--- src/rtl/delay_tap_scheduler.sv ---
`default_nettype none
// ============================================================================
// Module   : delay_tap_scheduler
// Purpose  : Time-multiplexes NTAPS delay-line reflections through a single
//            RAM read port and a single gain multiplier. Each sample tick
//            starts one pass: every tap is read, scaled by its level and
//            summed. The saturated sum is presented on mix_o.
// Ports    : clk_i            - system clock
//            srst_i           - synchronous reset, active-high
//            sample_tick_i    - one-cycle pulse per audio sample, starts a pass
//            wr_addr_i        - current delay-line write pointer
//            tap_delay_i      - per-tap delay, tap k at [k*AWIDTH +: AWIDTH], 0 = off
//            tap_level_i      - per-tap gain, unsigned 8 bit, 255 ~ x1.0
//            rd_en_o/rd_addr_o- RAM read strobe and address
//            rd_data_i        - RAM data, valid RD_LATENCY cycles after rd_en_o
//            mix_o            - saturated mix, held between passes
//            mix_valid_o      - one-cycle pulse when mix_o updates
//            busy_o           - high while a pass is in progress
//            overrun_o        - sticky: tick arrived while busy
//            unmute_trigger_o - per-tap pulse when a tap delay changed
// Options  : DELAY_TAP_SCHEDULER_UNMUTE_EN - when defined, a tap whose delay
//            changed restarts from gain 0 and ramps up by 1 per pass
//            (effective gain = min(ramp, level)) to hide the delay jump.
// Revision : 1.0 - initial release
// ============================================================================
module delay_tap_scheduler #(
    parameter int DWIDTH     = 16,
    parameter int AWIDTH     = 15,
    parameter int NTAPS      = 4,
    parameter int RD_LATENCY = 2
) (
    input  logic                    clk_i,
    input  logic                    srst_i,
    input  logic                    sample_tick_i,
    input  logic [AWIDTH-1:0]       wr_addr_i,
    input  logic [NTAPS*AWIDTH-1:0] tap_delay_i,
    input  logic [NTAPS*8-1:0]      tap_level_i,
    output logic                    rd_en_o,
    output logic [AWIDTH-1:0]       rd_addr_o,
    input  logic [DWIDTH-1:0]       rd_data_i,
    output logic [DWIDTH-1:0]       mix_o,
    output logic                    mix_valid_o,
    output logic                    busy_o,
    output logic                    overrun_o,
    output logic [NTAPS-1:0]        unmute_trigger_o
);

    localparam int c_IW   = (NTAPS > 1) ? $clog2(NTAPS) : 1;
    localparam int c_ACCW = DWIDTH + 4;
    localparam int c_PW   = DWIDTH + 9;
    localparam logic [c_IW-1:0]         c_LAST_IDX   = c_IW'(NTAPS - 1);
    localparam logic [2:0]              c_DRAIN_LAST = 3'(RD_LATENCY - 1);
    localparam logic signed [c_ACCW-1:0] c_SAT_MAX   = c_ACCW'((1 << (DWIDTH - 1)) - 1);
    localparam logic signed [c_ACCW-1:0] c_SAT_MIN   = ~c_SAT_MAX;

    typedef enum logic [1:0] {
        S_IDLE  = 2'd0,
        S_ISSUE = 2'd1,
        S_DRAIN = 2'd2,
        S_DONE  = 2'd3
    } state_t;

    state_t                    r_state;
    logic [c_IW-1:0]           r_idx;
    logic [c_IW-1:0]           w_next_idx;
    logic [2:0]                r_drain_cnt;
    logic [AWIDTH-1:0]         r_wr_addr;
    logic [AWIDTH-1:0]         r_delay [NTAPS];
    logic [7:0]                r_gain  [NTAPS];
    logic [AWIDTH-1:0]         w_in_delay [NTAPS];
    logic [7:0]                w_in_level [NTAPS];
    logic [7:0]                w_entry_gain [NTAPS];
    logic                      w_start;

    logic                      r_rd_en;
    logic [AWIDTH-1:0]         r_rd_addr;
    logic [7:0]                r_iss_gain;
    logic [RD_LATENCY-1:0]     r_tag_vld;
    logic [7:0]                r_tag_gain [RD_LATENCY];

    logic signed [c_PW-1:0]    w_data_x;
    logic signed [c_PW-1:0]    w_gain_x;
    logic signed [c_PW-1:0]    w_prod;
    logic signed [c_ACCW-1:0]  w_term;
    logic signed [c_ACCW-1:0]  w_acc_next;
    logic signed [c_ACCW-1:0]  r_acc;
    logic [DWIDTH-1:0]         w_mix_sat;
    logic [DWIDTH-1:0]         r_mix;
    logic                      r_mix_valid;
    logic                      r_busy;
    logic                      r_overrun;

    generate
        for (genvar k = 0; k < NTAPS; k++) begin : g_unpack
            assign w_in_delay[k] = tap_delay_i[k*AWIDTH +: AWIDTH];
            assign w_in_level[k] = tap_level_i[k*8 +: 8];
        end
    endgenerate

    assign w_start    = (r_state == S_IDLE) && sample_tick_i;
    assign w_next_idx = r_idx + 1'b1;

`ifdef DELAY_TAP_SCHEDULER_UNMUTE_EN
    // r_delay still holds the previous pass's delays when w_start is seen,
    // so it doubles as the change-detection reference.
    logic [7:0]       r_ramp      [NTAPS];
    logic [7:0]       w_ramp_next [NTAPS];
    logic [NTAPS-1:0] w_delay_chg;
    logic [NTAPS-1:0] r_unmute;

    generate
        for (genvar k = 0; k < NTAPS; k++) begin : g_ramp
            assign w_delay_chg[k]  = (w_in_delay[k] != r_delay[k]);
            assign w_ramp_next[k]  = w_delay_chg[k]        ? 8'd0 :
                                     (r_ramp[k] == 8'hFF)  ? 8'hFF :
                                                             r_ramp[k] + 8'd1;
            assign w_entry_gain[k] = (w_ramp_next[k] < w_in_level[k]) ? w_ramp_next[k]
                                                                      : w_in_level[k];
        end
    endgenerate

    always_ff @(posedge clk_i) begin
        if (srst_i) begin
            r_unmute <= '0;
            for (int k = 0; k < NTAPS; k++) begin
                r_ramp[k] <= 8'd0;
            end
        end else begin
            r_unmute <= w_start ? w_delay_chg : '0;
            if (w_start) begin
                for (int k = 0; k < NTAPS; k++) begin
                    r_ramp[k] <= w_ramp_next[k];
                end
            end
        end
    end

    assign unmute_trigger_o = r_unmute;
`else
    generate
        for (genvar k = 0; k < NTAPS; k++) begin : g_gain
            assign w_entry_gain[k] = w_in_level[k];
        end
    endgenerate

    assign unmute_trigger_o = '0;
`endif

    // Signed sample times non-negative 9-bit gain, then /256 (arithmetic).
    assign w_data_x   = c_PW'($signed(rd_data_i));
    assign w_gain_x   = c_PW'({1'b0, r_tag_gain[RD_LATENCY-1]});
    assign w_prod     = w_data_x * w_gain_x;
    assign w_term     = c_ACCW'(w_prod >>> 8);
    // Read data is only trusted when its tag marks a real read.
    assign w_acc_next = r_acc + (r_tag_vld[RD_LATENCY-1] ? w_term : '0);

    assign w_mix_sat  = (w_acc_next > c_SAT_MAX) ? DWIDTH'(c_SAT_MAX) :
                        (w_acc_next < c_SAT_MIN) ? DWIDTH'(c_SAT_MIN) :
                                                   w_acc_next[DWIDTH-1:0];

    always_ff @(posedge clk_i) begin
        if (srst_i) begin
            r_state     <= S_IDLE;
            r_idx       <= '0;
            r_drain_cnt <= '0;
            r_wr_addr   <= '0;
            r_rd_en     <= 1'b0;
            r_rd_addr   <= '0;
            r_iss_gain  <= 8'd0;
            r_tag_vld   <= '0;
            r_acc       <= '0;
            r_mix       <= '0;
            r_mix_valid <= 1'b0;
            r_busy      <= 1'b0;
            r_overrun   <= 1'b0;
            for (int k = 0; k < NTAPS; k++) begin
                r_delay[k] <= '0;
                r_gain[k]  <= 8'd0;
            end
            for (int i = 0; i < RD_LATENCY; i++) begin
                r_tag_gain[i] <= 8'd0;
            end
        end else begin
            r_mix_valid <= 1'b0;

            // Tag pipeline: stage 0 mirrors the read issued last cycle.
            r_tag_vld[0]  <= r_rd_en;
            r_tag_gain[0] <= r_iss_gain;
            for (int i = 1; i < RD_LATENCY; i++) begin
                r_tag_vld[i]  <= r_tag_vld[i-1];
                r_tag_gain[i] <= r_tag_gain[i-1];
            end

            // r_busy covers ISSUE through DONE, so a DONE-cycle tick counts too.
            if (sample_tick_i && r_busy) begin
                r_overrun <= 1'b1;
            end

            case (r_state)
                S_IDLE: begin
                    if (sample_tick_i) begin
                        r_state   <= S_ISSUE;
                        r_busy    <= 1'b1;
                        r_idx     <= '0;
                        r_acc     <= '0;
                        r_wr_addr <= wr_addr_i;
                        for (int k = 0; k < NTAPS; k++) begin
                            r_delay[k] <= w_in_delay[k];
                            r_gain[k]  <= w_entry_gain[k];
                        end
                        // Tap 0 is issued straight from the inputs so the
                        // first read appears in the first busy cycle.
                        r_rd_en    <= |w_in_delay[0];
                        r_rd_addr  <= wr_addr_i - w_in_delay[0];
                        r_iss_gain <= w_entry_gain[0];
                    end
                end
                S_ISSUE: begin
                    r_acc <= w_acc_next;
                    if (r_idx == c_LAST_IDX) begin
                        r_state     <= S_DRAIN;
                        r_drain_cnt <= '0;
                        r_rd_en     <= 1'b0;
                    end else begin
                        r_idx      <= w_next_idx;
                        r_rd_en    <= |r_delay[w_next_idx];
                        r_rd_addr  <= r_wr_addr - r_delay[w_next_idx];
                        r_iss_gain <= r_gain[w_next_idx];
                    end
                end
                S_DRAIN: begin
                    r_acc <= w_acc_next;
                    if (r_drain_cnt == c_DRAIN_LAST) begin
                        // The last return is folded in here, not via r_acc.
                        r_state     <= S_DONE;
                        r_mix       <= w_mix_sat;
                        r_mix_valid <= 1'b1;
                    end else begin
                        r_drain_cnt <= r_drain_cnt + 3'd1;
                    end
                end
                S_DONE: begin
                    r_state <= S_IDLE;
                    r_busy  <= 1'b0;
                end
                default: begin
                    r_state <= S_IDLE;
                end
            endcase
        end
    end

    assign rd_en_o     = r_rd_en;
    assign rd_addr_o   = r_rd_addr;
    assign mix_o       = r_mix;
    assign mix_valid_o = r_mix_valid;
    assign busy_o      = r_busy;
    assign overrun_o   = r_overrun;

endmodule
`default_nettype wire

--- config.mk ---
export PLATFORM = asap7
export DESIGN_NAME = delay_tap_scheduler
export DESIGN_NICKNAME = d
export VERILOG_FILES = /design/src/rtl/delay_tap_scheduler.sv
export SDC_FILE = /design/constraint.sdc
export NUM_CORES = 1
export LEC_CHECK = 0
export BUFFER_PORTS_ARGS = -buffer_cell BUFx2_ASAP7_75t_R
export CORE_MARGIN = 1
export CORE_UTILIZATION = 40
export CORNER = BC
export DETAILED_ROUTE_END_ITERATION = 12
export PLACE_DENSITY = 0.67
export REMOVE_ABC_BUFFERS = 1
export SETUP_SLACK_MARGIN = 2.0
export SLEW_MARGIN = 5
export SYNTH_ARGS = -nofsm -noshare
export SYNTH_HDL_FRONTEND = slang
export SYNTH_SLANG_ARGS = --single-unit
--- constraint.sdc ---
# times in ps, capacitances in fF
create_clock -name clk_i -period 880 [get_ports clk_i]
set_input_delay 44 -clock clk_i [delete_from_list [all_inputs] [get_ports clk_i]]
set_output_delay 44 -clock clk_i [all_outputs]
set_load 0.5 [all_outputs]
Word-level counts from Yosys, hierarchy flattened
Memories as Yosys holds them, arrays and structs flattened.
Index checks and enable logic that the tools add are counted.

operators by class
  add/sub/neg operators = 5
  multipliers = 1
  bitwise gates (word level) = 11
  order comparisons = 2
  muxes and demuxes = 44
  reductions and logical operators = 18
  equal/unequal tests = 10

operators with widths
  cell                                                              count
  two-way mux 15 bit                                                6
  two-way mux 8 bit                                                 8
  two-way mux 20 bit                                                2
  one-hot mux 20 bit (2 select lines)                               1
  two-way mux 16 bit                                                2
  one-hot mux 15 bit (2 select lines)                               1
  OR reduction 15 bit                                               2
  subtractor 15 bit                                                 2
  multiplier 16 x 9 -> 25 bit                                       1
  adder 20 bit                                                      1
  greater-than comparator 20 x 16 -> 1 bit (second input constant)  1
  less-than comparator 20 x 16 -> 1 bit (second input constant)     1
  one-hot mux 8 bit (2 select lines)                                1
  two-way mux 1 bit                                                 11
  two-way mux 2 bit                                                 5
  != test 2 bit (second input constant)                             5
  bitwise OR 1 bit                                                  10
  AND reduction 2 bit                                               5
  AND reduction 3 bit                                               3
  one-hot mux 2 bit (4 select lines)                                1
  nonzero test 2 bit                                                4
  == test 2 bit (second input constant)                             3
  two-way mux 3 bit                                                 2
  one-hot mux 3 bit (2 select lines)                                1
  other kinds (10)                                                  12

storage, ports and cells
  bits of input ports = 126
  output and inout port bits = 39
  logic and storage cells = 107
  memories = 3
  register bits = 87
  bits in writable memories = 108

memories
  memory      words  width  rd ports  clocked after memory_dff  write ports  line  source
  r_delay     4      15     1         0                         4            68    logic [AWIDTH-1:0] r_delay [NTAPS];
  r_gain      4      8      1         0                         4            69    logic [7:0] r_gain [NTAPS];
  r_tag_gain  2      8      2         0                         2            79    logic [7:0] r_tag_gain [RD_LATENCY];

Depth between registers and ports, before layout
Gate-level depths: netlist of the first run.
An unclocked memory read counts as a cell.

  depth in word-level cells = 7
  mapped depth = 36
  gate-level depth less buffers = 34

Least setup slack after synthesis of the first run
No wires, ideal clock.

  path kind = reg-to-reg
  start = memory r_tag_gain[1][2] (netlist: r_tag_gain[0][10])
  end = register r_mix[10] (netlist: mix_o[10])
  stages on the path, launching flop included = 36
  arrival time = 841.4 ps
  buffers on the path = 2
  setup slack = 27.3 ps
  cells stage by stage = DFFHQNx1 -> INVx1 -> BUFx2 -> AND2x2 -> FAx1 -> INVx1 -> FAx1 -> INVx1 -> FAx1 -> INVx1 -> FAx1 -> XOR2x2 -> AND2x2 -> AND2x2 -> AO32x1 -> NOR2x1 -> AND2x2 -> XNOR2x2 -> AND2x2 -> FAx1 -> FAx1 -> FAx1 -> OR2x2 -> AO221x1 -> OA211x2 -> OA211x2 -> OR4x1 -> AOI221x1 -> OR2x2 -> AO31x2 -> XOR2x2 -> OR4x1 -> OA33x2 -> NAND2x2 -> BUFx12f -> OAI22x1

RTL lines
  item                  line  source
  start, declared       79
  end signal, assigned  236   r_mix <= w_mix_sat;
  end, declared         88    logic [DWIDTH-1:0] r_mix;

==> run summary, run 1 <==
status - finished, final reports clean
Slew @ Worst Pin - 219.0 ps
die area - 681.1 um2
clk sinks - 189
cell row count - 88
Synth cell types - 45
fmax - 1.184 GHz
M3 WL - 2.509 mm
maximum root-to-sink buffer count - 2
Max Cap Violations - 0
drt pass-1 iters - 4
compound-gate portion of the synthesized area - 21.73%
DRT M2 WL - 1.978 mm
Overall Power - 1.070 mW
Async SR Flop Fraction - 0%
max_slew headroom - 31.56%
layout net count - 2,337
Global Route Usage Sum - 9.108%
share of cells above drive strength 1 - 44.98%
wire length on M4 - 482 um
Critical Path Slowest Stage Cell - DFFHQNx1
mean area per synthesized cell - 0.1201 um2
Leak - 182.8 nW
Routed Antenna Nets - 0
CTS tree - done
most frequent cells in the layout - 277 x INVx1, 249 x BUFx2, 189 x DFFHQNx1
total congestion overflow - 0
I/O pin count - 165
FF+latch count, synth - 189
Root Driver - BUFx8
register area - 55.11 um2
Cell Area, Synth - 232.3 um2
Cell Area, Placed - 241.8 um2
yosys warns - 1
n_diodes - 0
crit path buf inv count - 6
main combinational cell family by area after synthesis - simple AND/OR/NAND/NOR gates
initial DRC count - 366
Routed WL - 5.084 mm
pin count of the biggest net entering global routing - 104
post-synthesis xor/xnor area fraction - 7.664%
number of CTS-inserted buffers - 17
DP Worst Slack - 6.036 ps
period utilisation layout - 95.99%
post-synthesis adder-cell area fraction - 12.27%
Final Hold Viols - 0
crit end category - flop
Final Skew - 10.15 ps
Worst EP arrival - 900 ps
IO buf count - 160
hold_ws - 4.179 ps
Primary FF master, synth - DFFHQNx1
pwr/cell area - 4152 mW/mm2
worst vdd ir - 1775 uV
wire length of the first global-routing pass - 7.966 mm
most common cell after layout, fill and taps aside - INVx1
Clk Latency, worst-skew pair - 65 ps
Worst Setup Path Type - reg -> reg
Worst Path Required - 936 ps
vias in the first global route - 15,700
FF-to-FF setup slack - 35 ps
Area Overhead vs Synth - 10.93%
via count - 16,890
Final min period - 844.7 ps
CTS resizes - 0
initial core utilization - 40.68%
Die H - 26.10 um
Die W - 26.10 um
GP Congestion - 0.5793
DR vias/cell - 7.351
simple-gate share of the synthesized area - 25.27%
Final setup viols - 0
Worst-path clk slew - 13 ps
H-Tree Depth - 4
worst setup margin - 35.29 ps
delay-heaviest family, CP - simple AND/OR/NAND/NOR gates
DP Wirelength - 3.844 mm
register area share after synthesis - 23.73%
Design Area, Final - 257.7 um2
Syn Inst Count - 1,934
CP max stage delay - 41 ps
RSZ-0062 raised after global routing - no
Fin Setup TNS - 0 ps
multi-input logic area - 155.5 um2
DRC - 0
# fillers - 2,776
Worst setup SP type - flop
wire per inst - 2.213 um
most frequent CP cell - FAx1
core region area - 571.0 um2
worst hold-check path type - in -> reg
CP max FO - 13
Slew Viols, Final - 0
[per-layer routing]
| layer | GRT usage, % | vias up | part of all wire, % |
|---|---|---|---|
| M1 | - | 6486 | - |
| M2 | 20.91 | 9423 | 39 |
| M3 | 18.47 | 870 | 49 |
| M4 | 3.029 | 104 | 9.5 |
| M5 | 1.894 | 2 | 2.2 |
| M6 | 0 | 0 | 0 |
| M7 | 0 | - | 0 |
[worst register-to-register path, delay by kind of cell, from the launching register on]
family,cells,stage delay [ps]
AND/OR/NAND/NOR,11,223
flip-flops,1,41
AO/OA/AOI/OAI,8,176
XOR/XNOR,3,67
adder cells (fa/ha/maj),7,221
buffers and inverters,6,111
[flip-flops by register name, indices dropped and copies added (netlist names), 3 cells and up]
name,count
r_delay,60
r_acc,20
r_iss_gain,8
r_tag_gain,16
mix_o,16
r_gain,26
r_drain_cnt,3
rd_addr_o,15
r_wr_addr,15
[final timing paths]
kind	start	to	depth (start not counted)
setup / recovery	r_tag_gain[0][10]	mix_o[4]	35
hold / removal	tap_level_i[11]	r_gain[1][3]	2
setup reg to reg	r_tag_gain[0][10]	mix_o[4]	35
hold reg to reg	r_tag_gain[0][7]	r_tag_gain[0][15]	1
[report_power, final]
part	internal [mW]	total (mW)	switching [mW]	leakage (nW)
clock network	0.234	0.395	0.160	7.91
logic	0.157	0.303	0.146	144
registers	0.354	0.372	0.0178	30.6
total	0.746	1.07	0.324	183
[timing repair]
item	4_1_cts	5_1_grt
setup endpoints to repair	0	15
hold buffers	68	19
hold endpoints to repair	68	19
setup buffers	0	6
[Yosys cell counts (3+ instances only)]
cell type | count | share of area, %
OAI22x1 | 30 | 1.9
AO32x1 | 6 | 0.30
DFFHQNx1 | 189 | 24
AO31x2 | 7 | 0.70
XOR2x2 | 31 | 2.1
OA22x2 | 4 | 0.25
OA211x2 | 161 | 8.1
AND2x2 | 178 | 6.7
OAI21x1 | 31 | 1.6
NAND2x1 | 188 | 7.1
BUFx6f | 4 | 0.25
AO21x1 | 99 | 3.7
XNOR2x2 | 80 | 5.5
INVx1 | 278 | 5.2
NOR3x1 | 6 | 0.41
AO221x1 | 4 | 0.25
AND5x1 | 4 | 0.20
AOI22x1 | 3 | 0.19
OR2x2 | 70 | 2.6
AOI21x1 | 10 | 0.50
AND4x1 | 13 | 0.57
MAJx2 | 57 | 3.2
AOI211x1 | 11 | 0.83
NOR2x1 | 70 | 2.6
FAx1 | 103 | 9.1
AO211x2 | 10 | 1.0
NAND3x1 | 3 | 0.21
OA31x2 | 5 | 0.47
OR5x1 | 10 | 0.50
OA21x2 | 37 | 1.6
OR3x1 | 43 | 1.6
BUFx2 | 115 | 3.6
OR4x1 | 13 | 0.57
AND3x1 | 47 | 1.8
[kinds of logic after synthesis]
group / Yosys count
other cells: 1
fa+ha+maj: 160
simple gates: 649
compound gates: 423
flops: 189
xor+xnor: 111
buf+inv: 401
[stage by stage]
step | std cells | utilization [%]
finish | 2297 | 45.13
global route | 2297 | 45.13
CTS | 2272 | 44.77
detailed placement | 2172 | 42.36
global placement | 2172 | 42.36
floorplan | 1816 | -
[area by class of cell]
type | count | area share (%)
Tie cell | 4 | 0.06790
Inverter | 280 | 4.776
Clock inverter | 10 | 0.8035
Tap cell | 176 | 1.992
Timing Repair Buffer | 273 | 7.984
Sequential cell | 189 | 21.39
Clock buffer | 22 | 2.626
Multi-Input combinational cell | 1343 | 60.36
Power figures use the tool's default switching activity.
==> inputs of run 2 (changes only) <==
--- a/config.mk
+++ b/config.mk
@@ -6,10 +6,12 @@
 export NUM_CORES = 1
 export LEC_CHECK = 0
 export BUFFER_PORTS_ARGS = -buffer_cell BUFx2_ASAP7_75t_R
+export CAP_MARGIN = 20
 export CORE_MARGIN = 1
 export CORE_UTILIZATION = 40
 export CORNER = BC
 export DETAILED_ROUTE_END_ITERATION = 12
+export GPL_TIMING_DRIVEN = 0
 export PLACE_DENSITY = 0.67
 export REMOVE_ABC_BUFFERS = 1
 export SETUP_SLACK_MARGIN = 2.0
==> run 2 against run 1 <==
Routed wire length down 1.3%. Total power fell by 1.9%. Sequential power about the same. Critical endpoint is now mix_o[10]. Sequential cell count unchanged. Worst hold slack worse by 0.67 ps. Clock power fell by 5.3%. Maximum frequency is essentially flat. Clock skew fell by 2.5 ps. First-iteration DRC count is 3.8% higher. Largest power group is now sequential cells. Non-clock buffer count grew 3. Sequential share of layout area shrank 0.16 points.
==> run summary, run 2 (synthesis results as in run 1) <==
Worst EP arrival - 894 ps (-7 ps)
drt pass-1 iters - 4 (unchanged)
Worst-path clk slew - 13 ps (about the same)
register area - 55.23 um2 (+0.21%)
vias in the first global route - 15,930 (+1.5%)
DP Wirelength - 3.715 mm (-3.4%)
via count - 16,910 (+0.17%)
max reg flops - 60 (unchanged)
CTS tree - done
I/O pin count - 165 (unchanged)
RR Startpoint - r_tag_gain[0][13]
FF-to-FF setup slack - 35 ps (about the same)
share of cells above drive strength 1 - 45.86% (+0.88 points)
DR vias/cell - 7.354 (about the same)
Root Driver - BUFx8
hold_ws - 3.506 ps (-0.6731 ps)
initial core utilization - 40.68% (unchanged)
wire per inst - 2.181 um (-1.4%)
status - finished, final reports clean
crit path from - r_tag_gain[0][13]
end point of the critical path - mix_o[10]
GP Congestion - 0.5665 (-2.2%)
pin count of the biggest net entering global routing - 77 (-26%)
max_slew headroom - 35.12% (+3.6 points)
fmax - 1.183 GHz (about the same)
number of CTS-inserted buffers - 17 (unchanged)
most common cell after layout, fill and taps aside - INVx1
CP max FO - 15 (+2)
Slew @ Worst Pin - 207.6 ps (-11.38 ps)
Most flops, register - r_delay
Clk Latency, worst-skew pair - 65 ps (about the same)
# fillers - 2,776 (unchanged)
die area - 681.1 um2 (unchanged)
Leak - 186.4 nW (+2.0%)
period utilisation layout - 96.05% (about the same)
Fin Setup TNS - 0 ps (unchanged)
Worst Setup Path Type - reg -> reg
placed instance count - 2,157 (-0.69%)
wire length of the first global-routing pass - 7.957 mm (-0.11%)
RSZ-0062 raised after global routing - no
n_diodes - 0 (unchanged)
Final min period - 845.2 ps (+0.5005 ps)
Worst Path Required - 928 ps (-7 ps)
IO buf count - 160 (unchanged)
Routed WL - 5.017 mm (-1.3%)
clk sinks - 189 (unchanged)
Global Route Usage Sum - 8.987% (-0.12 points)
Final Skew - 7.607 ps (-2.541 ps)
maximum root-to-sink buffer count - 2 (unchanged)
Worst Reg-to-Reg Cells - 36 (+2.9%)
DP Worst Slack - -61.44 ps (-67.47 ps)
Overall Power - 1.050 mW (-1.9%)
Worst setup SP type - flop
most frequent CP cell - FAx1
Final setup viols - 0 (unchanged)
Routed Antenna Nets - 0 (unchanged)
Top Registers - r_delay (60), r_gain (26), r_acc (20)
multi-input logic area - 155.6 um2 (about the same)
Critical Path Slowest Stage Cell - DFFHQNx2
total congestion overflow - 0 (unchanged)
worst setup margin - 34.79 ps (-0.5005 ps)
most frequent cells in the layout - 271 x INVx1, 231 x BUFx2, 188 x NAND2x1
non-filler cells, final - 2,300 (+0.13%)
initial DRC count - 380 (+3.8%)
Slew Viols, Final - 0 (unchanged)
Die W - 26.10 um (unchanged)
crit end category - flop
Area Overhead vs Synth - 12.01%
layout net count - 2,340 (+0.13%)
Die H - 26.10 um (unchanged)
pwr/cell area - 4034 mW/mm2 (-2.8%)
H-Tree Depth - 4 (unchanged)
DRC - 0 (unchanged)
cell row count - 88 (unchanged)
core region area - 571.0 um2 (unchanged)
Critical R2R Capture - mix_o[10]
Final Hold Viols - 0 (unchanged)
Max Cap Violations - 0 (unchanged)
worst vdd ir - 2063 uV (+16%)
worst hold-check path type - in -> reg
CP max stage delay - 52 ps (+11 ps)
-- run 2: power by group --
part           switching (mW)  internal (mW)
Combinational           0.144          0.157
Sequential             0.0198          0.354
Clock                   0.164          0.210
-- run 2: stage by stage --
step	area [um2]	util, %
CTS	257.2	45.04
finish	260.2	45.57
global route	260.2	45.57
detailed placement	241.5	42.31
floorplan	223.1	-
global placement	239.9	42.01
-- run 2: what timing repair did --
| item | 4_1_cts | 5_1_grt |
|---|---|---|
| setup endpoints to repair | 15 | 15 |
| resized for setup | 7 | 26 |
| pin swaps | 4 | 6 |
| hold buffers | 70 | 1 |
| setup buffers | 12 | 28 |
| hold endpoints to repair | 70 | 1 |
| gates cloned | 0 | 0 |
-- run 2: worst min path at each step --
stage	start	to	slack, ps	depth (start not counted)
3_3_place_gp	r_tag_gain[0][1]	r_tag_gain[0][9]	33	1
6_report	tap_level_i[11]	r_gain[1][3]	4	2
2_1_floorplan	r_tag_gain[0][2]	r_tag_gain[0][10]	32	1
5_1_grt	tap_level_i[29]	r_gain[3][5]	0.01	2
3_5_place_dp	r_tag_gain[0][0]	r_tag_gain[0][8]	33	1
4_1_cts	tap_level_i[17]	r_gain[2][1]	0.08	2
-- run 2: final cells by class --
type | count | share of cell area, %
repair buffers | 276 | 8.523
clock buffers | 21 | 2.309
clock inverters | 11 | 1.227
tie cells | 4 | 0.06725
inverters | 280 | 4.864
flip-flops and latches | 189 | 21.23
well taps | 176 | 1.973
multi-input cells | 1343 | 59.81
-- run 2: critical path: cells and delay by family, from the launching register on --
kind / cells / cell delay, ps
and+or+nand+nor: 11 / 210
buffers and inverters: 8 / 132
DFF: 1 / 52
xor gates and xnor gates: 2 / 46
AOI/OAI and AO/OA: 9 / 187
adders and majority gates: 6 / 194
-- run 2: metal layers --
layer	up-vias	global-route usage, %	routed length [um]
M5	0	1.526	100
M1	6490	-	-
M4	99	2.538	453
M7	-	0	0
M3	872	18.58	2516
M6	0	0	0
M2	9453	20.94	1947
==> inputs of run 3 (changes only) <==
--- a/config.mk
+++ b/config.mk
@@ -12,7 +12,8 @@
 export CORNER = BC
 export DETAILED_ROUTE_END_ITERATION = 12
 export GPL_TIMING_DRIVEN = 0
-export PLACE_DENSITY = 0.67
+export HOLD_SLACK_MARGIN = 6.0
+export PLACE_DENSITY = 0.64
 export REMOVE_ABC_BUFFERS = 1
 export SETUP_SLACK_MARGIN = 2.0
 export SLEW_MARGIN = 5
==> constraint.sdc (replaced) <==
# times in ps, capacitances in fF
create_clock -name clk_i -period 915 [get_ports clk_i]
set_input_delay 45.75 -clock clk_i [delete_from_list [all_inputs] [get_ports clk_i]]
set_output_delay 45.75 -clock clk_i [all_outputs]
set_load 0.5 [all_outputs]
==> run 3 against run 2 <==
Sequential power down 4%. Via count about the same. Sequential cell count unchanged. Clock skew up 2.6 ps. Routed wire length down 0.14%. Register-to-register slack better by 5 ps. Cell area up 0.35%. Cell count up 0.96%. Worst hold slack better by 3.0 ps. Maximum frequency down 3.4%. Die area unchanged. Critical path type unchanged. Largest cell class unchanged.
==> run summary, run 3 (synthesis results as in run 1) <==
Final min period - 875.0 ps (+29.77 ps)
Worst setup SP type - flop
drt pass-1 iters - 4 (unchanged)
H-Tree Depth - 4 (unchanged)
DR vias/cell - 7.281 (-0.99%)
DP Wirelength - 3.706 mm (-0.24%)
Core Util, Final - 45.73% (+0.16 points)
DRC - 0 (unchanged)
DP Worst Slack - -24.37 ps (+37.06 ps)
initial DRC count - 416 (+9.5%)
die area - 681.1 um2 (unchanged)
vias in the first global route - 16,080 (+0.97%)
Area Overhead vs Synth - 12.41%
Cell Area, Placed - 241.5 um2 (unchanged)
Final Hold Viols - 0 (unchanged)
GP Congestion - 0.5550 (-2.0%)
most frequent CP cell - FAx1
Top Registers - r_delay (60), r_gain (26), r_acc (20)
CTS tree - done
core region area - 571.0 um2 (unchanged)
crit path buf inv count - 8 (unchanged)
cell row count - 88 (unchanged)
Global Route Usage Sum - 8.966% (-0.021 points)
I/O pin count - 165 (unchanged)
Max Cap Violations - 0 (unchanged)
max_slew headroom - 27.20% (-7.9 points)
grt M4 use - 2.304% (-0.23 points)
CP max stage delay - 54 ps (about the same)
Worst-path clk slew - 15 ps (+2 ps)
clk sinks - 189 (unchanged)
Final setup viols - 0 (unchanged)
status - finished, final reports clean
IO buf count - 160 (unchanged)
hold_ws - 6.475 ps (+2.969 ps)
Leak - 185.2 nW (-0.67%)
fmax - 1.143 GHz (-3.4%)
number of CTS-inserted buffers - 17 (unchanged)
Design Area, Final - 261.1 um2 (+0.35%)
total congestion overflow - 0 (unchanged)
most frequent cells in the layout - 278 x BUFx2, 271 x INVx1, 188 x NAND2x1, 188 x DFFHQNx1, 178 x AND2x2
initial core utilization - 40.68% (unchanged)
period utilisation layout - 95.63% (-0.42 points)
crit end category - flop
max reg flops - 60 (unchanged)
wire length of the first global-routing pass - 7.970 mm (+0.16%)
non-filler cells, final - 2,322 (+0.96%)
Slew Viols, Final - 0 (unchanged)
Worst Setup Path Type - reg -> reg
CP max FO - 16 (+1)
worst setup margin - 40.02 ps (+5.233 ps)
n_diodes - 0 (unchanged)
Slew @ Worst Pin - 232.9 ps (+25.33 ps)
placed instance count - 2,157 (unchanged)
RSZ-0062 raised after global routing - no
via count - 16,910 (-0.041%)
GRT Max-Usage Layer - M2
pwr/cell area - 3936 mW/mm2 (-2.4%)
most common cell after layout, fill and taps aside - BUFx2
Worst EP arrival - 922 ps (+28 ps)
Die W - 26.10 um (unchanged)
worst hold-check path type - in -> reg
Routed WL - 5.010 mm (-0.14%)
layout net count - 2,362 (+0.94%)
share of cells above drive strength 1 - 45.95% (+0.089 points)
maximum root-to-sink buffer count - 2 (unchanged)
delay-heaviest family, CP - simple AND/OR/NAND/NOR gates
Most flops, register - r_delay
Critical Path Slowest Stage Cell - DFFHQNx1
grt M3 use - 18.70% (+0.13 points)
Clk Latency, worst-skew pair - 67 ps (+2 ps)
worst vdd ir - 2413 uV (+17%)
Root Driver - BUFx8
wire per inst - 2.158 um (-1.1%)
Die H - 26.10 um (unchanged)
Final Skew - 10.25 ps (+2.647 ps)
Routed Antenna Nets - 0 (unchanged)
pin count of the biggest net entering global routing - 81 (+5.2%)
M2 GRT Util - 20.90% (-0.041 points)
Worst Path Required - 962 ps (+33 ps)
run 3: layout make-up:
type                    instances  area, um2
fillers                      2768      309.9
multi-input cells            1343      155.5
flip-flops and latches        189      55.13
repair buffers                298      23.30
inverters                     280      12.42
clock buffers                  22      6.561
well taps                     176      5.132
clock inverters                10      2.858
tie cells                       4     0.1750
run 3: power by group:
group          total, mW  switching [mW]  internal (mW)  leakage [nW]
sequential         0.359          0.0190          0.340          30.7
clock              0.377           0.157          0.220          7.91
combinational      0.291           0.139          0.152           147
total               1.03           0.315          0.713           185
run 3: worst register-to-register path, delay by kind of cell, from the launching register on:
kind,cells,stage delay [ps]
adder cells (fa/ha/maj),6,192
AND/OR/NAND/NOR,11,227
XOR/XNOR,2,48
AO/OA/AOI/OAI,9,195
buffers and inverters,8,147
flip-flops,1,54
run 3: metrics by stage:
| step | total power, mW | TNS, ps |
|---|---|---|
| after CTS | 1.030 | 0 |
| after detailed placement | 0.6458 | -343.6 |
| after global routing | 1.054 | 0 |
| after global placement | 0.6776 | -297.2 |
| final | 1.028 | 0 |
| after floorplan | 0.6209 | 0 |
run 3: per-layer routing:
metal / wire length [um] / up-vias
M1: - / 6534
M2: 1946 / 9429
M3: 2530 / 862
M4: 436 / 82
M5: 97 / 0
M6: 0 / 0
M7: 0 / -
run 3: final timing paths:
kind / start / to / slack [ps] / depth (start not counted)
max: r_tag_gain[0][12] / mix_o[12] / 40 / 36
min reg2reg: r_tag_gain[0][7] / r_tag_gain[0][15] / 30 / 1
max reg2reg: r_tag_gain[0][12] / mix_o[12] / 40 / 36
min: tap_delay_i[11] / r_delay[0][11] / 6 / 2
run 3: what timing repair did:
item                                    CTS  global route
hold buffers                            110             8
pin swaps                                 2             3
endpoints found under the hold margin    90             8
endpoints found under the setup margin   15            15
setup buffers                             3            12
resized for setup                         1             6
